This run uses the ASAP7 PDK with modified .lib files. The gates' delay, capacitance and power values were changed, so the results differ from those of the original ASAP7. The other PDK files (.lef, .gds, wire RC) are unchanged.

File: src/rtl/cpu_ctrl_pkg.sv
// cpu_ctrl_pkg: shared state encoding, instruction classes and opcode constants for the ld/ldi/st control sequencer
package cpu_ctrl_pkg;
   typedef enum logic [3:0] {
      S_RESET, S_T0, S_T1, S_T2, S_T3, S_T4, S_T5, S_T6, S_T7, S_HALT
   } state_t;
   // Class latched when leaving T2; selects the per-class decode of T5..T7
   typedef enum logic [1:0] {CLS_LD, CLS_LDI, CLS_ST, CLS_NONE} cls_t;
   localparam logic [4:0] OP_LD   = 5'b00000;
   localparam logic [4:0] OP_LDI  = 5'b00001;
   localparam logic [4:0] OP_ST   = 5'b00010;
   localparam logic [4:0] OP_NOP  = 5'b11010;
   localparam logic [4:0] OP_HALT = 5'b11011;
   localparam logic [4:0] ALU_ADD = 5'b00011;
endpackage

File: src/rtl/mem_wait_counter.sv
// mem_wait_counter: 4-bit stall counter holding a memory state for LIMIT extra cycles
//  clock in  rising-edge clock
//  clear in  asynchronous active-high reset
//  en    in  high while in a memory-access state; low clears the count
//  done  out last cycle of the access (count == LIMIT)
module mem_wait_counter #(
   parameter int unsigned LIMIT = 0
) (
   input  logic clock,
   input  logic clear,
   input  logic en,
   output logic done
);
   logic [3:0] cnt_q, cnt_d;
   assign done = cnt_q == LIMIT[3:0];
   // Wraps to 0 on the exit cycle so the next access starts fresh
   always_comb cnt_d = (!en || done) ? 4'd0 : cnt_q + 4'd1;
   always_ff @(posedge clock or posedge clear)
      if (clear) cnt_q <= 4'd0;
      else       cnt_q <= cnt_d;
endmodule

File: src/rtl/ldst_control_unit.sv
// ldst_control_unit: Moore control sequencer driving DataPath strobes for fetch and ld/ldi/st
//  clock, clear            rising-edge clock, asynchronous active-high reset
//  ir[31:0], stop          instruction (opcode ir[31:27]), halt request at instruction boundary
//  PCout..Zlowout, we      datapath strobes and memory write enable
//  alu_op[4:0]             ALU_ADD in T4 of ld/ldi/st, else 0
//  run, illegal            sequencing flag; sticky unknown-opcode flag
//  Optional feature: define CTRL_ILLEGAL_TRAP_EN to halt on unknown opcodes and set illegal.
module ldst_control_unit
   import cpu_ctrl_pkg::*;
#(
   parameter int unsigned MEM_WAIT = 0
) (
   input  logic        clock,
   input  logic        clear,
   input  logic [31:0] ir,
   input  logic        stop,
   output logic        PCout,
   output logic        IncPC,
   output logic        PCin,
   output logic        MARin,
   output logic        Read,
   output logic        MDRin,
   output logic        MDRout,
   output logic        IRin,
   output logic        Gra,
   output logic        Grb,
   output logic        Rin,
   output logic        Rout,
   output logic        BAout,
   output logic        Yin,
   output logic        Cout,
   output logic        ZlowIn,
   output logic        Zlowout,
   output logic        we,
   output logic [4:0]  alu_op,
   output logic        run,
   output logic        illegal
);
   state_t     state_q, state_d, done_tgt;
   cls_t       cls_q, cls_d;
   logic       mem_st, mem_done;
   logic [4:0] opc;
   logic       unused_ir;
   assign opc       = ir[31:27];
   assign unused_ir = ^ir[26:0];
   // Only states that actually touch memory stall
   assign mem_st = state_q == S_T1 || (state_q == S_T6 && cls_q == CLS_LD) ||
                   (state_q == S_T7 && cls_q == CLS_ST);
   mem_wait_counter #(.LIMIT(MEM_WAIT)) u_wait (
      .clock(clock), .clear(clear), .en(mem_st), .done(mem_done)
   );
`ifdef CTRL_ILLEGAL_TRAP_EN
   logic illegal_q, illegal_d;
   assign illegal = illegal_q;
   always_ff @(posedge clock or posedge clear)
      if (clear) illegal_q <= 1'b0;
      else       illegal_q <= illegal_d;
`else
   assign illegal = 1'b0;
`endif
   always_comb begin
      state_d  = state_q;
      cls_d    = cls_q;
`ifdef CTRL_ILLEGAL_TRAP_EN
      illegal_d = illegal_q;
`endif
      done_tgt = stop ? S_HALT : S_T0;
      {PCout, IncPC, PCin, MARin, Read, MDRin, MDRout, IRin} = '0;
      {Gra, Grb, Rin, Rout, BAout, Yin, Cout, ZlowIn, Zlowout, we} = '0;
      alu_op   = 5'b0;
      run      = state_q != S_RESET && state_q != S_HALT;
      case (state_q)
         S_RESET: state_d = S_T0;
         S_T0: begin
            {PCout, MARin, IncPC, ZlowIn} = '1;
            state_d = S_T1;
         end
         S_T1: begin
            {Zlowout, PCin, Read, MDRin} = '1;
            state_d = mem_done ? S_T2 : S_T1;
         end
         S_T2: begin
            {MDRout, IRin} = '1;
            cls_d   = opc == OP_LD ? CLS_LD : opc == OP_LDI ? CLS_LDI : opc == OP_ST ? CLS_ST : CLS_NONE;
            state_d = opc == OP_HALT ? S_HALT : cls_d == CLS_NONE ? done_tgt : S_T3;
`ifdef CTRL_ILLEGAL_TRAP_EN
            if (cls_d == CLS_NONE && opc != OP_NOP && opc != OP_HALT) begin
               state_d   = S_HALT;
               illegal_d = 1'b1;
            end
`endif
         end
         S_T3: begin
            {Grb, BAout, Yin, Rout} = '1;
            state_d = S_T4;
         end
         S_T4: begin
            {Cout, ZlowIn} = '1;
            alu_op  = ALU_ADD;
            state_d = S_T5;
         end
         S_T5: begin
            Zlowout = 1'b1;
            {Gra, Rin} = {2{cls_q == CLS_LDI}};
            MARin   = cls_q != CLS_LDI;
            state_d = cls_q == CLS_LDI ? done_tgt : S_T6;
         end
         S_T6: begin
            MDRin   = 1'b1;
            Read    = cls_q == CLS_LD;
            {Gra, Rout} = {2{cls_q == CLS_ST}};
            state_d = (cls_q == CLS_ST || mem_done) ? S_T7 : S_T6;
         end
         S_T7: begin
            {MDRout, Gra, Rin} = {3{cls_q == CLS_LD}};
            we      = cls_q == CLS_ST;
            state_d = (cls_q == CLS_LD || mem_done) ? done_tgt : S_T7;
         end
         default: state_d = state_q;
      endcase
   end
   always_ff @(posedge clock or posedge clear)
      if (clear) begin
         state_q <= S_RESET;
         cls_q   <= CLS_NONE;
      end else begin
         state_q <= state_d;
         cls_q   <= cls_d;
      end
endmodule

File: config.mk
export PLATFORM = asap7
export DESIGN_NAME = ldst_control_unit
export DESIGN_NICKNAME = d
export VERILOG_FILES = /design/src/rtl/cpu_ctrl_pkg.sv /design/src/rtl/mem_wait_counter.sv /design/src/rtl/ldst_control_unit.sv
export SDC_FILE = /design/constraint.sdc
export NUM_CORES = 1
export LEC_CHECK = 0
export ABC_AREA = 1
export BUFFER_PORTS_ARGS = -buffer_cell BUFx2_ASAP7_75t_R
export CAP_MARGIN = 20
export CORE_AREA = 1 1 7.4 7
export CORNER = TC
export DETAILED_ROUTE_END_ITERATION = 7
export DIE_AREA = 0 0 8.4 8
export PLACE_DENSITY = 0.78
export SETUP_SLACK_MARGIN = 5.0
export SYNTH_ARGS = -nofsm -noshare
export SYNTH_HDL_FRONTEND = slang
export SYNTH_HIERARCHICAL = 1
export SYNTH_MINIMUM_KEEP_SIZE = 0
export SYNTH_SLANG_ARGS = --single-unit
export TC_NLDM_LIB_FILES = /design/modified/asap7sc7p5t_AO_RVT_TT_nldm_211120.lib /design/modified/asap7sc7p5t_INVBUF_RVT_TT_nldm_220122.lib /design/modified/asap7sc7p5t_OA_RVT_TT_nldm_211120.lib /design/modified/asap7sc7p5t_SIMPLE_RVT_TT_nldm_211120.lib /design/modified/asap7sc7p5t_SEQ_RVT_TT_nldm_220123.lib
File: constraint.sdc
# times in ps, capacitances in fF
create_clock -name clock -period 250 [get_ports clock]
set_input_delay 50 -clock clock [delete_from_list [all_inputs] [get_ports clock]]
set_output_delay 50 -clock clock [all_outputs]
set_load 5 [all_outputs]
File: asap7_excerpts/config.mk
# From asap7/config.mk (excerpt)
# The design's config.mk overrides what is set with ?=.
export DONT_USE_CELLS          = *x1p*_ASAP7* *xp*_ASAP7*
export DONT_USE_CELLS          += SDF* ICG*
export IO_PLACER_H             ?= M4
export IO_PLACER_V             ?= M5
export MIN_ROUTING_LAYER       ?= M2
export MIN_CLK_ROUTING_LAYER   ?= M4
export MAX_ROUTING_LAYER       ?= M7
File: asap7_excerpts/tech.lef
# From asap7/lef/asap7_tech_1x_201209.lef (excerpt)
LAYER M2
  TYPE ROUTING ;
  DIRECTION HORIZONTAL ;
  WIDTH 0.018 ;
  PITCH 0.045 0.036 ;
END M2
LAYER M3
  TYPE ROUTING ;
  DIRECTION VERTICAL ;
  PITCH 0.036 ;
  WIDTH 0.018 ;
END M3
LAYER M4
  TYPE ROUTING ;
  DIRECTION HORIZONTAL ;
  PITCH 0.048 ;
  WIDTH 0.024 ;
END M4
LAYER M5
  TYPE ROUTING ;
  DIRECTION VERTICAL ;
  PITCH 0.048 ;
  WIDTH 0.024 ;
END M5
LAYER M6
  TYPE ROUTING ;
  DIRECTION HORIZONTAL ;
  PITCH 0.064 ;
  WIDTH 0.032 ;
END M6
LAYER M7
  TYPE ROUTING ;
  DIRECTION VERTICAL ;
  PITCH 0.064 ;
  WIDTH 0.032 ;
  TYPE ROUTING ;
  DIRECTION VERTICAL ;
END M7
# From asap7/lef/asap7sc7p5t_28_R_1x_220121a.lef (excerpt)
SITE asap7sc7p5t
  CLASS CORE ;
  SIZE 0.054 BY 0.270 ;
END asap7sc7p5t
File: asap7_excerpts/setRC.tcl
# From asap7/setRC.tcl (excerpt)
# Resistance in kohm and capacitance in fF, per um of wire. Final timing uses extracted values instead.
set_layer_rc -layer M2 -resistance 4.62311E-02 -capacitance 1.84542E-01
set_layer_rc -layer M3 -resistance 3.63251E-02 -capacitance 1.53955E-01
set_layer_rc -layer M4 -resistance 2.03083E-02 -capacitance 1.89434E-01
set_layer_rc -layer M5 -resistance 1.93005E-02 -capacitance 1.71593E-01
set_layer_rc -layer M6 -resistance 1.18619E-02 -capacitance 1.76146E-01
set_layer_rc -layer M7 -resistance 1.25311E-02 -capacitance 1.47030E-01
set_wire_rc -signal -resistance 3.23151E-02 -capacitance 1.73323E-01
set_wire_rc -clock -resistance 5.13971E-02 -capacitance 1.44549E-01
File: asap7_excerpts/modified/cells.lib
/* modified .lib (not the original values) */
/* An excerpt, not the whole library; the values are the modified ones that the flow read. It holds,
   for a selection of cell families, the type with the most total area after synthesis (run 1). Some
   cells of the worst setup path after layout (run 1) are included. Delay tables are given for some
   arcs of that path, cut to the rows and columns near its slews and loads. The other tables are
   samples, cut to their first index points. Units and nominal conditions, the same in each file,
   are given once. Everything else is left out. */
/* /design/modified/asap7sc7p5t_AO_RVT_TT_nldm_211120.lib (modified) */
library (asap7sc7p5t_AO_RVT_TT_nldm_211120) {
  delay_model : table_lookup;
  capacitive_load_unit (1,ff);
  leakage_power_unit : "1pW";
  time_unit : "1ps";
  voltage_unit : "1V";
  nom_voltage : 0.7;
  lu_table_template (delay_template_7x7_x1) {
    variable_1 : input_net_transition;
    variable_2 : total_output_net_capacitance;
  }
  cell (AO21x1_ASAP7_75t_R) {
    area : 0.08748;
    leakage_power () {
      value : 101.92;
    }
    pin (Y) {
      direction : output;
      function : "(A1 * A2) + (B)";
      max_capacitance : 46.08;
    }
    pin (A1) {
      direction : input;
      capacitance : 0.550465;
    }
    pin (A2) {
      direction : input;
      capacitance : 0.56432;
    }
    pin (B) {
      direction : input;
      capacitance : 0.56503;
    }
  }
  cell (AOI21x1_ASAP7_75t_R) {
    area : 0.11664;
    pin (Y) {
      direction : output;
      function : "(!A1 * !B) + (!A2 * !B)";
      max_capacitance : 23.04;
      timing () {
        related_pin : "A1";
        timing_sense : negative_unate;
        timing_type : combinational;
        cell_rise (delay_template_7x7_x1) {
          index_1 ("10, 20, 40");
          index_2 ("1.44, 2.88, 5.76");
          values ( \
            "15.3732, 21.7056, 34.1023", \
            "18.1389, 24.4831, 36.9985", \
            "22.2164, 29.7726, 42.6333" \
          );
        }
      }
    }
    pin (A1) {
      direction : input;
      capacitance : 1.10139;
    }
    pin (A2) {
      direction : input;
      capacitance : 0.953656;
    }
    pin (B) {
      direction : input;
      capacitance : 1.12303;
    }
  }
}
/* /design/modified/asap7sc7p5t_INVBUF_RVT_TT_nldm_220122.lib (modified) */
library (asap7sc7p5t_INVBUF_RVT_TT_nldm_211120) {
  lu_table_template (delay_template_7x7_x1) {
    variable_1 : input_net_transition;
    variable_2 : total_output_net_capacitance;
  }
  cell (BUFx2_ASAP7_75t_R) {
    area : 0.0729;
    leakage_power () {
      value : 109.141;
    }
    pin (Y) {
      direction : output;
      function : "A";
      max_capacitance : 92.16;
    }
    pin (A) {
      direction : input;
      capacitance : 0.379338;
    }
  }
  cell (BUFx3_ASAP7_75t_R) {
    area : 0.08748;
    pin (Y) {
      direction : output;
      function : "A";
      max_capacitance : 92.16;
      timing () {
        related_pin : "A";
        timing_sense : positive_unate;
        timing_type : combinational;
        cell_fall (delay_template_7x7_x1) {
          index_1 ("5, 10, 20");
          index_2 ("2.88, 5.76");
          values ( \
            "17.3574, 20.8154", \
            "18.9211, 22.3777", \
            "22.2975, 25.735" \
          );
        }
      }
    }
    pin (A) {
      direction : input;
      capacitance : 0.447009;
    }
  }
  cell (BUFx6f_ASAP7_75t_R) {
    area : 0.1458;
    pin (Y) {
      direction : output;
      function : "A";
      max_capacitance : 184.32;
      timing () {
        related_pin : "A";
        timing_sense : positive_unate;
        timing_type : combinational;
        cell_rise (delay_template_7x7_x1) {
          index_1 ("20, 40");
          index_2 ("2.88, 5.76");
          values ( \
            "18.1475, 20.3616", \
            "22.7335, 25.0154" \
          );
        }
      }
    }
    pin (A) {
      direction : input;
      capacitance : 0.854038;
    }
  }
  cell (INVx1_ASAP7_75t_R) {
    area : 0.04374;
    leakage_power () {
      value : 41.4386;
    }
    pin (Y) {
      direction : output;
      function : "!A";
      max_capacitance : 46.08;
    }
    pin (A) {
      direction : input;
      capacitance : 0.570334;
    }
  }
  cell (INVx3_ASAP7_75t_R) {
    area : 0.0729;
    pin (Y) {
      direction : output;
      function : "!A";
      max_capacitance : 92.16;
      timing () {
        related_pin : "A";
        timing_sense : negative_unate;
        timing_type : combinational;
        cell_rise (delay_template_7x7_x1) {
          index_1 ("20, 40");
          index_2 ("5.76, 11.52, 23.04");
          values ( \
            "19.1418, 27.6474, 44.7264", \
            "25.9889, 36.1773, 53.3471" \
          );
        }
      }
    }
    pin (A) {
      direction : input;
      capacitance : 1.62551;
    }
  }
}
/* /design/modified/asap7sc7p5t_OA_RVT_TT_nldm_211120.lib (modified) */
library (asap7sc7p5t_OA_RVT_TT_nldm_211120) {
  lu_table_template (delay_template_7x7_x1) {
    variable_1 : input_net_transition;
    variable_2 : total_output_net_capacitance;
  }
  power_lut_template (power_template_7x7_x1) {
    variable_1 : input_transition_time;
    variable_2 : total_output_net_capacitance;
  }
  cell (OAI21x1_ASAP7_75t_R) {
    area : 0.11664;
    leakage_power () {
      value : 102.262;
    }
    pin (Y) {
      direction : output;
      function : "(!A1 * !A2) + (!B)";
      max_capacitance : 46.08;
      timing () {
        related_pin : "A1";
        timing_sense : negative_unate;
        timing_type : combinational;
        cell_rise (delay_template_7x7_x1) {
          index_1 ("5, 10");
          index_2 ("0.72, 1.44");
          values ( \
            "7.43875, 9.49061", \
            "8.53099, 10.6034" \
          );
        }
      }
      internal_power () {
        related_pin : "B";
        when : "(!A1 * A2)";
        rise_power (power_template_7x7_x1) {
          index_1 ("5, 10, 20");
          index_2 ("0.72, 1.44");
          values ( \
            "0.547426, 0.553305", \
            "0.53148, 0.542129", \
            "0.524551, 0.527663" \
          );
        }
      }
    }
    pin (A1) {
      direction : input;
      capacitance : 0.789804;
    }
    pin (A2) {
      direction : input;
      capacitance : 0.676273;
    }
    pin (B) {
      direction : input;
      capacitance : 0.88799;
    }
  }
}
/* /design/modified/asap7sc7p5t_SIMPLE_RVT_TT_nldm_211120.lib (modified) */
library (asap7sc7p5t_SIMPLE_RVT_TT_nldm_211120) {
  lu_table_template (delay_template_7x7_x1) {
    variable_1 : input_net_transition;
    variable_2 : total_output_net_capacitance;
  }
  power_lut_template (power_template_7x7_x1) {
    variable_1 : input_transition_time;
    variable_2 : total_output_net_capacitance;
  }
  cell (AND2x2_ASAP7_75t_R) {
    area : 0.08748;
    leakage_power () {
      value : 85.378;
    }
    pin (Y) {
      direction : output;
      function : "(A * B)";
      max_capacitance : 92.16;
      timing () {
        related_pin : "A";
        timing_sense : positive_unate;
        timing_type : combinational;
        cell_rise (delay_template_7x7_x1) {
          index_1 ("5, 10");
          index_2 ("1.44, 2.88, 5.76");
          values ( \
            "18.0519, 21.3806, 27.164", \
            "19.1771, 22.4958, 28.3015" \
          );
        }
      }
    }
    pin (A) {
      direction : input;
      capacitance : 0.391494;
    }
    pin (B) {
      direction : input;
      capacitance : 0.426321;
    }
  }
  cell (NAND2x1_ASAP7_75t_R) {
    area : 0.08748;
    leakage_power () {
      value : 72.076;
    }
    pin (Y) {
      direction : output;
      function : "(!A) + (!B)";
      max_capacitance : 46.08;
      timing () {
        related_pin : "A";
        timing_sense : negative_unate;
        timing_type : combinational;
        cell_rise (delay_template_7x7_x1) {
          index_1 ("5, 10");
          index_2 ("0.72, 1.44, 2.88");
          values ( \
            "8.82053, 11.3401, 16.2544", \
            "10.2786, 12.8809, 17.7788" \
          );
        }
      }
    }
    pin (A) {
      direction : input;
      capacitance : 1.00999;
    }
    pin (B) {
      direction : input;
      capacitance : 1.01014;
    }
  }
  cell (NOR2x1_ASAP7_75t_R) {
    area : 0.08748;
    leakage_power () {
      value : 47.5964;
    }
    pin (Y) {
      direction : output;
      function : "(!A * !B)";
      max_capacitance : 46.08;
      internal_power () {
        related_pin : "B";
        rise_power (power_template_7x7_x1) {
          index_1 ("5, 10, 20");
          index_2 ("0.72, 1.44");
          values ( \
            "0.312471, 0.318595", \
            "0.302565, 0.311987", \
            "0.295762, 0.300784" \
          );
        }
      }
    }
    pin (A) {
      direction : input;
      capacitance : 0.921251;
    }
    pin (B) {
      direction : input;
      capacitance : 0.935806;
    }
  }
  cell (NOR3x2_ASAP7_75t_R) {
    area : 0.2916;
    pin (Y) {
      direction : output;
      function : "(!A * !B * !C)";
      max_capacitance : 92.16;
      timing () {
        related_pin : "B";
        timing_sense : negative_unate;
        timing_type : combinational;
        cell_fall (delay_template_7x7_x1) {
          index_1 ("5, 10, 20");
          index_2 ("2.88, 5.76");
          values ( \
            "8.98749, 12.2965", \
            "10.1096, 13.4163", \
            "12.3996, 15.746" \
          );
        }
      }
    }
    pin (A) {
      direction : input;
      capacitance : 2.44982;
    }
    pin (B) {
      direction : input;
      capacitance : 2.39581;
    }
    pin (C) {
      direction : input;
      capacitance : 2.2101;
    }
  }
  cell (TIEHIx1_ASAP7_75t_R) {
    area : 0.04374;
    leakage_power () {
      value : 0.429648;
    }
    pin (H) {
      direction : output;
      function : "1";
    }
  }
}
/* /design/modified/asap7sc7p5t_SEQ_RVT_TT_nldm_220123.lib (modified) */
library (asap7sc7p5t_SEQ_RVT_TT_nldm_220123) {
  lu_table_template (delay_template_7x7) {
    variable_1 : input_net_transition;
    variable_2 : total_output_net_capacitance;
  }
  power_lut_template (passive_power_template_7x1) {
    variable_1 : input_transition_time;
  }
  cell (DFFASRHQNx1_ASAP7_75t_R) {
    area : 0.37908;
    leakage_power () {
      value : 227.958;
    }
    pin (QN) {
      direction : output;
      function : "IQN";
      max_capacitance : 46.08;
      timing () {
        related_pin : "CLK";
        timing_sense : non_unate;
        timing_type : rising_edge;
        cell_fall (delay_template_7x7) {
          index_1 ("10, 20");
          index_2 ("1.44, 2.88");
          values ( \
            "59.2593, 68.2559", \
            "62.5847, 71.5831" \
          );
        }
      }
    }
    pin (CLK) {
      direction : input;
      capacitance : 0.347174;
      internal_power () {
        when : "(!D * !RESETN * !SETN * !QN)";
        rise_power (passive_power_template_7x1) {
          index_1 ("5, 10");
          values ( \
            "0.226962, 0.224492" \
          );
        }
      }
    }
    pin (D) {
      direction : input;
      capacitance : 0.421259;
    }
    pin (RESETN) {
      direction : input;
      capacitance : 0.554842;
    }
    pin (SETN) {
      direction : input;
      capacitance : 0.809588;
    }
    ff (IQN,IQNN) {
      clear : "!SETN";
      clocked_on : "CLK";
      next_state : "!D";
      preset : "!RESETN";
    }
  }
}
# results with the modified .lib
; Word level (Yosys, flattened, before mapping)
; Index checks and enable logic that the tools add are counted.
[totals]
register_bits = 10
inputBits = 35
[classes]
n_mux = 28
n_addsub = 1
reduce_logical = 18
eq_ne = 16
[ops]
columns = operator, count
row1 = 4-bit case mux with 9 select lines, 1
row2 = 4-bit two-way mux, 7
row3 = 4-bit by 3-bit equality test with 1-bit output (second input constant), 4
row4 = 1-bit two-way mux, 11
row5 = 1-bit case mux with 2 select lines, 5
row6 = 9-bit nonzero test, 1
row7 = 4-bit by 2-bit equality test with 1-bit output (second input constant), 2
row8 = 4-bit zero test, 2
row9 = 2-bit two-way mux, 3
row10 = 2-bit OR reduction, 3
row11 = 5-bit by 1-bit equality test with 1-bit output (second input constant), 1
row12 = 5-bit by 2-bit equality test with 1-bit output (second input constant), 1
row13 = 5-bit equality test (second input constant), 1
row14 = 5-bit zero test, 1
row15 = 1-bit logical OR, 5
row16 = 4-bit by 1-bit adder with 4-bit output (second input constant), 1
row17 = 2-bit equality test (second input constant), 2
row18 = 4-bit by 1-bit equality test with 1-bit output (second input constant), 1
row19 = 4-bit equality test (second input constant), 1
row20 = 4-bit inequality test (second input constant), 1
row21 = 4-bit nonzero test, 1
row22 = 1-bit logical AND, 3
row23 = 1-bit case mux with 3 select lines, 1
row24 = 2-bit by 1-bit equality test with 1-bit output (second input constant), 1
row25 = 3 further kinds, 3

; Logic depth before layout (Yosys ltp)
; Gate-level depths: netlist (run 1).
[depth]
ltp_word = 8
depth_mapped = 8
mapped_depth_nobuf = 8

; Modules after synthesis
; Netlist (run 1), hierarchy kept.
[by_module_without_submodules]
columns = mod, n_inst, area_per_inst_um2, cells_per_inst
row1 = ldst_control_unit, 1, 12.131, 112
row2 = mem_wait_counter, 1, 3.543, 25

; Least setup slack after synthesis (run 1)
; OpenSTA, ideal clock, no wires.
[synth_path]
path_type = flip-flop to output port
from = register state_q[2]
to = output port MDRout
n_path_buf = 0
stages_incl_launch_ff = 6
arrival_ps = 194.5
path_slack_ps = 5.5
cell_sequence = DFFASRHQNx1 INVx2 NOR2x2 NAND2x2 INVx4 AO21x2
[synth_between]
elab_chain_len = 2
elab_cells_between_ends = 3
cone_classes = eq/ne (2) / mux (1)
[synth_rtl]
columns = element, line
row1 = "start, declared", ldst_control_unit.sv:39  ; state_t state_q, state_d, done_tgt;
row2 = "start signal, assigned", ldst_control_unit.sv:127  ; state_q <= state_d;
row3 = 4-bit equality test or 4-bit by 2-bit equality test with 1-bit output (tied branches), ldst_control_unit.sv:72  ; case (state_q)
row4 = 1-bit case mux with 2 select lines (*), ldst_control_unit.sv:72
row5 = "end, declared", ldst_control_unit.sv:23  ; output logic MDRout,
; Every way passes the cells marked *; elsewhere a longest branch is shown, timed or not.

; Final worst setup path (run 1)
[layout_path]
from = register state_q[2]
to = output port Rin
[layout_between]
elab_chain_len = 2
elab_cells_between_ends = 3
cone_classes = eq/ne (2) / mux (1)
[layout_rtl]
columns = element, line
row1 = 4-bit equality test or 4-bit by 3-bit equality test with 1-bit output (tied branches), ldst_control_unit.sv:72
row2 = 1-bit case mux with 2 select lines (*), ldst_control_unit.sv:72
row3 = "end, declared", ldst_control_unit.sv:27  ; output logic Rin,
; Marks and branches as above.

; Use of the excerpt's cells after synthesis (run 1)
[synth_cell_usage]
columns = cell_type, count, total_area_um2
row1 = DFFASRHQNx1, 10, 3.791
row2 = NOR2x1, 27, 2.362
row3 = OAI21x1, 13, 1.516
row4 = NAND2x1, 13, 1.137
row5 = INVx1, 19, 0.831
row6 = BUFx2, 10, 0.729
row7 = AO21x1, 4, 0.350
row8 = AND2x2, 2, 0.175
row9 = BUFx6f, 1, 0.146
row10 = AOI21x1, 1, 0.117
row11 = BUFx3, 1, 0.087
row12 = TIEHIx1, 2, 0.087
row13 = types not in the excerpt (16), 34, 4.345
row14 = total, 137, 15.674

; Worst setup path after layout (run 1), arc by arc
; Loads are pin plus wire capacitance. Wire resistance can move a delay away from a plain table lookup.
[layout_launch]
path_type = flip-flop to output port
launch_clock_arrival_ps = 33.1
[layout_arcs]
columns = cell_type, pins, edges, wire_delay_in_ps, input_slew_ps, load_cap_fF, cell_delay_ps
row1 = DFFASRHQNx1, CLK->QN, rise->fall, 0.0, 14.9, 2.80, 69.2
row2 = INVx3, A->Y, fall->rise, 0.3, 37.6, 6.23, 25.7
row3 = BUFx6f, A->Y, rise->rise, 0.5, 31.0, 2.59, 20.4
row4 = NOR3x2, B->Y, rise->fall, 0.3, 8.2, 4.44, 11.2
row5 = AOI21x1, A1->Y, fall->rise, 0.6, 17.7, 1.60, 18.2
row6 = INVx1, A->Y, rise->fall, 0.1, 24.4, 0.55, 11.1
row7 = BUFx3, A->Y, fall->fall, 0.0, 11.2, 5.17, 21.8
[layout_path_end]
arrival_ps = 213.0
required_time_ps = 200.0
path_slack_ps = -13.0

# results with the modified .lib
==> results of run 1 <==
[cell type report]
type | instances | share of cell area, %
Clock buffer | 4 | 1.47
Sequential cell | 10 | 16.6
Timing Repair Buffer | 45 | 25.0
Tie cell | 14 | 2.69
Inverter | 26 | 6.33
Tap cell | 42 | 5.37
Multi-Input combinational cell | 84 | 42.5
[state kept, by name (all words and copies together), names as in the netlist]
| name | flops |
|---|---|
| cls_q | 2 |
| state_q | 4 |
| u_wait/cnt_q | 4 |
[synthesized netlist by cell type, drive strengths merged (2+ instances only)]
cell type | n | area, µm²
AND2 | 2 | 0.175
AO21 | 6 | 0.554
BUF | 14 | 1.34
DFFASRHQN | 10 | 3.79
INV | 26 | 1.33
NAND2 | 17 | 1.72
NAND3 | 4 | 0.642
NOR2 | 30 | 2.80
NOR3 | 5 | 0.802
OAI21 | 13 | 1.52
OAI22 | 2 | 0.292
TIEHI | 2 | 0.0875
[power by group through the flow]
stage	logic (µW)	registers, µW	clock network, µW
after floorplan	6.45	28.7	0
after global placement	8.56	28.7	0
after detailed placement	8.67	28.7	0
after CTS	8.68	28.0	36.2
after global routing	9.39	28.0	37.8
final	8.80	28.1	35.2
[routing by layer]
| layer | vias to the layer above | wire length, µm | part of all wire (%) |
|---|---|---|---|
| M1 | 483 | - | - |
| M5 | 0 | 16 | 4.8 |
| M2 | 654 | 111 | 33 |
| M6 | 0 | 0 | 0 |
| M7 | - | 0 | 0 |
| M3 | 73 | 175 | 52 |
| M4 | 18 | 32 | 9.6 |
[worst max-delay path: cells and delay by family (launching register included)]
kind	cells	cell delay (ps)
AO/OA/AOI/OAI	1	18
AND/OR/NAND/NOR	1	11
buffers and inverters	4	79
flip-flops	1	69
[through the flow]
stage / area (µm²) / std cells / setup slack (ps) / util, %
2_1_floorplan: 16.2 / 148 / 5.49 / -
3_3_place_gp: 18.8 / 209 / 14.9 / 52.1
3_5_place_dp: 18.8 / 209 / 13.4 / 52.1
4_1_cts: 21.9 / 224 / -11.9 / 60.5
5_1_grt: 22.8 / 225 / -21.0 / 63.1
6_report: 22.8 / 225 / -13.0 / 63.1
[path summary, 6_finish.rpt]
| path | slack (ps) | endpoint | cells after the start | startpoint |
|---|---|---|---|---|
| setup reg to reg | 35 | u_wait/cnt_q[0]$_DFF_PP0_ | 7 | state_q[2]$_DFFE_PP0P_ |
| setup / recovery | -13 | Rin | 6 | state_q[2]$_DFFE_PP0P_ |
| hold reg to reg | 71 | u_wait/cnt_q[3]$_DFF_PP0_ | 3 | u_wait/cnt_q[3]$_DFF_PP0_ |
| min in group clock | 32 | state_q[3]$_DFFE_PP0P_ | 3 | stop |
| max in group asynchronous | 190 | cls_q[1]$_DFFE_PP1P_ | 2 | clear |
| hold / removal | 19 | u_wait/cnt_q[0]$_DFF_PP0_ | 2 | clear |
[logic make-up after synthesis]
family	after synthesis	share of synthesized area, %
and+or+nand+nor	59	39.8
buffers and inverters	40	17.0
AOI/OAI and AO/OA	25	18.1
DFF	10	24.2
other	3	0.837
[what timing repair did]
action                     in CTS  in global routing
pin swaps                       6                 11
setup buffers                  11                  1
setup endpoints to repair      17                 18
gates resized for setup        36                 27
[placed cells by master, fill, tap and decap left out, types with 5 or more instances in the layout]
cell         Yosys  layout
DFFASRHQNx1     10      10
OAI21x1         13      13
NOR2x1          27      26
INVx1           19      16
NAND2x2          4       9
TIEHIx1          2      10
BUFx3            1       5
BUFx2           10      12
BUFx6f           1      29
NAND2x1         13       8
INVx2            5       5
==> metrics, run 1 <==
Clk Latency, worst-skew pair=between 30 and 40 ps; failing checks=negative setup slack; Max VDD drop=around 1.9 mV; drc violations=0; number of vias per cell=5.46; leakage power=roughly 0.022 µW; Flop pwr share=around 39%; first-pass GRT wire length=between 500 and 600 µm; placer congestion estimate=0.478; Max Cap Violations=0; P_int=~54 µW; Seq/Total Area, Yosys=between 20% and 30%; Worst-path clk slew=about 15 ps; Final min period=roughly 260 ps; Hold Vio Cnt, Final=0; outcome=finished, violations left; total clock sinks=10; WL per Instance=roughly 1.5 µm; routed wire length=around 340 µm; drt pass-1 iters=2; initial drt markers=16; Critical Path RT=around 200 ps; count of cell types in the netlist=28; CP Launch Type=register; ys async rst share=100%; total design power=72.1 µW; Switch Pwr=approximately 18 µW; io pins=60; Crit. End Element=output pin; Slew Limit Fails=0; largest net degree at the start of global routing=8; WP data arrival=approximately 210 ps; M4 Usage GRT=1.95%; YS warnings=33; Clk pwr share=between 40% and 50%; Syn Std Cell Area=15.7 µm²; slowest CP cell=DFFASRHQNx1; final setup violation count=7; CTS Hold Bufs=0; area taken by multi-input logic gates=~9.7 µm²; Initial Util=43.4%; GR Util M2=12.4%; CTS tree=done; total CTS buffers=3; final setup TNS=-58.3 ps; H-tree depth=1; vias in the first global route=between 1k and 1.5k; Worst slew margin=about four fifths; Clock Tree Root=BUFx2; Fillers=174; die width=between 8 and 9 µm; Final period util=105%; worst hold path type=in -> async; Syn Inst Count=roughly 140; fmax=between 3000 and 4000 MHz; PD cells=approximately 3200 mW/mm²; Top FF cell, synth=DFFASRHQNx1; num rows=21; CTS Buffer Depth=2; crit-path max cell delay=69 ps; total grt overflow=0; Final ANT Viol Nets=0; Worst Setup Slack, final=-13.0 ps; Port Buf Inserts=28; GRT Total Usage=under 10%; CP Class=reg -> out; die height=~8 µm; WHS=around 19 ps; share of post-route cells with drive strength above 1=a little over two fifths; Reg area=3.79 µm²; Avg Cell Area, Syn=approximately 0.11 µm²; RSZ-0062 raised after global routing=yes; n_diodes=0; total core area=roughly 36 µm²; final setup skew=a little under 2 ps; #FFs+latches synth=10; via count=~1.2k; critical path fanouts, max=5; combinational fraction of design power=12.2%; Nets=roughly 220; crit-path cells=INVx3, BUFx6f, NOR3x2, AOI21x1, INVx1, BUFx3; DP HPWL=235 µm; worst-margin pin slew=65.1 ps; die area=67.2 µm²; Sw Ratio=about a quarter; M3 GRT Util=12.7%; Layout area overhead=45.4%; GR peak layer=M3
Power figures use the tool's default switching activity.
==> run 2, diff against run 1 <==
REMOVE_ABC_BUFFERS = 1   (was unset)
SETUP_SLACK_MARGIN = unset   (was 5.0)
# results with the modified .lib
==> metrics, run 2 (synthesis results as in run 1) <==
placer congestion estimate=slightly above 0.5; Max VDD drop=~2 mV; Clock Tree Root=BUFx2; crit-path cells=INVx2, BUFx6f, NOR3x2, AOI21x1, INVx1, BUFx3; CP Class=reg -> out; n_diodes=0; Worst-path clk slew=between 15 and 20 ps; Fillers=about 180; die height=8 µm; Critical Path RT=200 ps; die width=roughly 8.4 µm; leakage power=0.0212 µW; Crit path depth=6; Clk pwr share=about half; Final ANT Viol Nets=0; R2R depth=7; Largest delay share family, worst path=buffers and inverters; WP data arrival=roughly 210 ps; CTS Buffer Depth=2; Post-Place Cell Area=~19 µm²; slowest CP cell=DFFASRHQNx1; most common cell after layout, fill and taps aside=BUFx6f; combinational fraction of design power=between 10% and 20%; largest net degree at the start of global routing=8; drt pass-1 iters=2; H-tree depth=1; Final Core Density=between 60% and 70%; failing checks=negative setup slack; final setup violation count=7; Max Cap Violations=0; Flop pwr share=between 30% and 40%; GRT Total Usage=6.00%; placed cells=209; critical path fanouts, max=5; via count=1227; io pins=60; Port Buf Inserts=28; fin cells=225; DP HPWL=~240 µm; PD cells=between 3000 and 4000 mW/mm²; Final period util=105%; final setup skew=approximately 2.5 ps; Final min period=roughly 260 ps; total grt overflow=0; total core area=roughly 36 µm²; Worst slew margin=approximately four fifths; initial drt markers=19; Sw Ratio=between 20% and 30%; WHS=about 17 ps; Slew Limit Fails=0; RSZ-0062 raised after global routing=yes; routed wire length=between 300 and 400 µm; total CTS buffers=3; CP Launch Type=register; Nets=approximately 220; outcome=finished, violations left; drc violations=0; Hold Vio Cnt, Final=0; Clk Latency, worst-skew pair=between 30 and 40 ps; worst-margin pin slew=approximately 65 ps; design area=around 22 µm²; Crit. End Element=output pin; Switch Pwr=just under 20 µW; number of vias per cell=5.45; worst path bufs/invs=4; Layout area overhead=43.3%; worst hold path type=in -> async; vias in the first global route=around 1.2k; share of post-route cells with drive strength above 1=42.6%; num rows=21; total clock sinks=10; Worst Setup Slack, final=-13.1 ps; biggest regs=state_q x4, u_wait/cnt_q x4, cls_q x2; most frequent cells in the layout=BUFx6f, NOR2x1, INVx1; fmax=between 3000 and 4000 MHz; P_int=approximately 54 µW; die area=67.2 µm²; WL per Instance=1.51 µm; first-pass GRT wire length=approximately 520 µm; CTS tree=done; Initial Util=43.4%; crit-path max cell delay=~66 ps; final setup TNS=-61.2 ps
==> run 2: changes by cell type in the layout (fill, tap and decap cells not counted) <==
cell / before / now
BUFx3: 5 / 7
INVx2: 5 / 6
BUFx2: 12 / 13
NAND2x2: 9 / 7
BUFx6f: 29 / 27
NAND2x1: 8 / 10
INVx5: 1 / 0
BUFx4f: 2 / 1
==> run 2: area by class of cell <==
cell class / instances / area, µm² / share of cell area (%)
multi-input cells: 84 / 9.56 / 42.6
repair buffers: 45 / 5.54 / 24.7
flip-flops and latches: 10 / 3.79 / 16.9
inverters: 26 / 1.40 / 6.23
well taps: 42 / 1.22 / 5.45
tie cells: 14 / 0.612 / 2.73
clock buffers: 4 / 0.335 / 1.49
==> run 2: what timing repair did <==
action | CTS | global route
hold buffers | 0 | 0
resized for setup | 26 | 26
pin swaps | 5 | 5
setup buffers | 10 | 2
setup endpoints to repair | 13 | 19
==> run 2: power by group through the flow <==
stage	Clock (µW)	Combinational, µW	Sequential (µW)
floorplan	0	5.28	28.7
global placement	0	8.53	28.7
detailed placement	0	8.73	28.7
CTS	36.6	8.75	28.0
global route	38.1	9.41	28.0
finish	36.4	8.85	28.0
==> run 2: layer usage <==
| metal | global-route usage, % | routed length, µm | vias up |
|---|---|---|---|
| M1 | - | - | 483 |
| M2 | 12.1 | 110 | 656 |
| M3 | 12.8 | 185 | 69 |
| M4 | 2.33 | 29 | 19 |
| M5 | 2.07 | 14 | 0 |
| M6 | 0 | 0 | 0 |
| M7 | 0 | 0 | - |
==> run 2: worst paths after layout <==
path / slack (ps) / startpoint / endpoint
max: -13 / state_q[2]$_DFFE_PP0P_ / Rin
min: 17 / clear / u_wait/cnt_q[0]$_DFF_PP0_
max reg2reg: 36 / state_q[2]$_DFFE_PP0P_ / u_wait/cnt_q[0]$_DFF_PP0_
min reg2reg: 64 / cls_q[1]$_DFFE_PP1P_ / cls_q[1]$_DFFE_PP1P_
max in group asynchronous: 189 / clear / cls_q[1]$_DFFE_PP1P_
min in group clock: 32 / stop / state_q[3]$_DFFE_PP0P_
==> run 2: per-stage QoR <==
step / total power, µW / setup slack (ps)
after floorplan: 34.0 / -17.7
after global placement: 37.2 / 13.7
after detailed placement: 37.4 / 11.8
after CTS: 73.4 / -11.1
after global routing: 75.5 / -19.5
final: 73.3 / -13.1
==> run 3, diff against run 2 <==
ABC_AREA = unset   (was 1)
CORE_AREA = 1 1 7.1 6.7   (was 1 1 7.4 7)
DIE_AREA = 0 0 8.1 7.7   (was 0 0 8.4 8)
PLACE_DENSITY = 0.76   (was 0.78)
# results with the modified .lib
==> metrics, run 3 <==
GRT Total Usage=~7.0%; Max VDD drop=~8.6 mV; GR peak layer=M2; CP Class=reg -> out; share of post-route cells with drive strength above 1=a little under three fifths; Yosys top cell area share=26.9%; most frequent cells in the layout=BUFx6f, BUFx2, AO21x1; internal reg-to-reg setup slack=between 10 and 15 ps; total clock sinks=10; WL per Instance=1.90 µm; Post-Place Worst Slack=between 9 and 10 ps; io pins=60; Syn Std Cell Area=between 10 and 15 µm²; DR WL M4=49 µm; CTS tree=done; leakage power=roughly 0.017 µW; crit-path max cell delay=just over 70 ps; worst hold path type=in -> async; CP Launch Type=register; Crit. End Element=output pin; total core area=between 30 and 40 µm²; Reg2Reg Capture Point=state_q[2]$_DFFE_PP0P_; slowest CP cell=DFFASRHQNx1; Final Core Density=between 60% and 70%; Worst Setup Slack, final=-25.6 ps; worst-margin pin slew=63.2 ps; Final min period=around 280 ps; Top FF cell, synth=DFFASRHQNx1; outcome=finished, violations left; YS warnings=33; Synth area leaders=DFFASRHQNx1, BUFx2, AND3x1; synth cell count leaders=BUFx2, AND3x1, AO21x1; vias in the first global route=1146; R2R depth=7; Critical Path RT=around 200 ps; Slew Limit Fails=0; Port Buf Inserts=28; Worst-path clk slew=18 ps; most common cell after layout, fill and taps aside=BUFx6f; final setup violation count=13; die area=slightly above 60 µm²; M4 Usage GRT=between 3 and 4%; placer congestion estimate=approximately 0.5; drc violations=0; biggest regs=state_q x4, u_wait/cnt_q x4, cls_q x2; ys async rst share=100%; die width=between 8 and 9 µm; Initial Util=a little over two fifths; n_diodes=0; Worst slew margin=~80%; via count=1294; M2 wire length=between 100 and 150 µm; number of vias per cell=between 6 and 7; M3 GRT Util=14.1%; total design power=slightly above 600 µW; initial drt markers=between 40 and 50; Avg Cell Area, Syn=approximately 0.12 µm²; Final ANT Viol Nets=0; critical path fanouts, max=8; worst path bufs/invs=3; Nets=just under 200; reg2reg start=state_q[3]$_DFFE_PP0P_; fmax=3630 MHz; CTS Buffer Depth=2; first-pass GRT wire length=roughly 560 µm; num rows=20; Seq/Total Area, Yosys=roughly 27%; routed wire length=approximately 380 µm; #FFs+latches synth=10; Fillers=between 150 and 200; Layout area overhead=49.9%; most common cell in the netlist=BUFx2; Clock Tree Root=BUFx2; count of cell types in the netlist=34; largest net degree at the start of global routing=16; drt pass-1 iters=2; Syn Inst Count=122; PD cells=around 30000 mW/mm²; DP HPWL=~240 µm; Hold Vio Cnt, Final=0; RSZ-0062 raised after global routing=yes; failing checks=negative setup slack; final setup skew=about 2.8 ps; WL M3=186 µm; WP data arrival=between 200 and 250 ps; Clk Latency, worst-skew pair=35 ps; Largest delay share family, worst path=flip-flops; Synth area leader=DFFASRHQNx1; most used cell, CP=BUFx6f; Final period util=110%; final setup TNS=-157 ps; total grt overflow=0; die height=7.70 µm; H-tree depth=1; Max Cap Violations=0; crit-path cells=BUFx6f, BUFx6f, AND3x4, AO21x1, BUFx3; GR Util M2=15.5%; total CTS buffers=3
-- run 3: routing by layer --
metal | vias up | part of all wire, %
M7 | - | 0
M6 | 0 | 0
M5 | 0 | 3.4
M4 | 19 | 13
M3 | 122 | 49
M2 | 681 | 35
M1 | 472 | -
-- run 3: area by class of cell --
| type | count | area (µm²) | area share, % |
|---|---|---|---|
| clock buffers | 4 | 0.335 | 1.59 |
| inverters | 12 | 0.627 | 2.97 |
| multi-input cells | 71 | 8.11 | 38.4 |
| flip-flops and latches | 10 | 3.79 | 18.0 |
| well taps | 40 | 1.17 | 5.52 |
| tie cells | 14 | 0.612 | 2.90 |
| repair buffers | 51 | 6.47 | 30.7 |
-- run 3: logic make-up (layout without fill, tap and decap cells) --
group	Yosys count	count (layout)	share of synthesized area [%]
buffers and inverters	38	67	19.3
and+or+nand+nor	37	37	25.1
AOI/OAI and AO/OA	32	32	25.6
DFF	10	10	26.9
other	3	14	0.932
xor gates and xnor gates	2	2	2.28
-- run 3: worst max path at each step --
stage,start,endpoint,depth (start not counted)
2_1_floorplan,state_q[0]$_DFFE_PP0P_,MARin,4
3_3_place_gp,state_q[1]$_DFFE_PP0P_,Read,5
3_5_place_dp,state_q[1]$_DFFE_PP0P_,Read,5
4_1_cts,state_q[1]$_DFFE_PP0P_,Gra,6
5_1_grt,state_q[3]$_DFFE_PP0P_,Gra,6
6_report,state_q[1]$_DFFE_PP0P_,MARin,5
-- run 3: metrics by stage --
stage	cells	hold WS (ps)	instance area, µm²
floorplan	107	36.6	12.4
global placement	182	56.0	16.7
detailed placement	182	56.3	16.7
CTS	197	18.0	19.5
global route	202	17.2	21.1
finish	202	16.9	21.1
-- run 3: power breakdown --
group | switching (µW) | total (µW) | internal [µW]
sequential | 15.8 | 68.0 | 52.2
combinational | 198 | 518 | 320
clock | 15.1 | 38.0 | 22.9
total | 229 | 624 | 395
-- run 3: worst reg2reg max path: stages (launching register included) --
cell and delay [ps]:
DFFASRHQNx1 70, INVx2 15, BUFx6f 17, BUFx6f 16, OR4x1 48, OAI22x1 19, OR2x2 26, OA21x2 14
-- run 3: repair_timing --
| action | in CTS | in global routing |
|---|---|---|
| setup buffers | 11 | 4 |
| setup endpoints to repair | 19 | 21 |
| hold buffers | 0 | 0 |
| pin swaps | 4 | 4 |
| gates resized for setup | 30 | 25 |
| gates cloned | 0 | 1 |
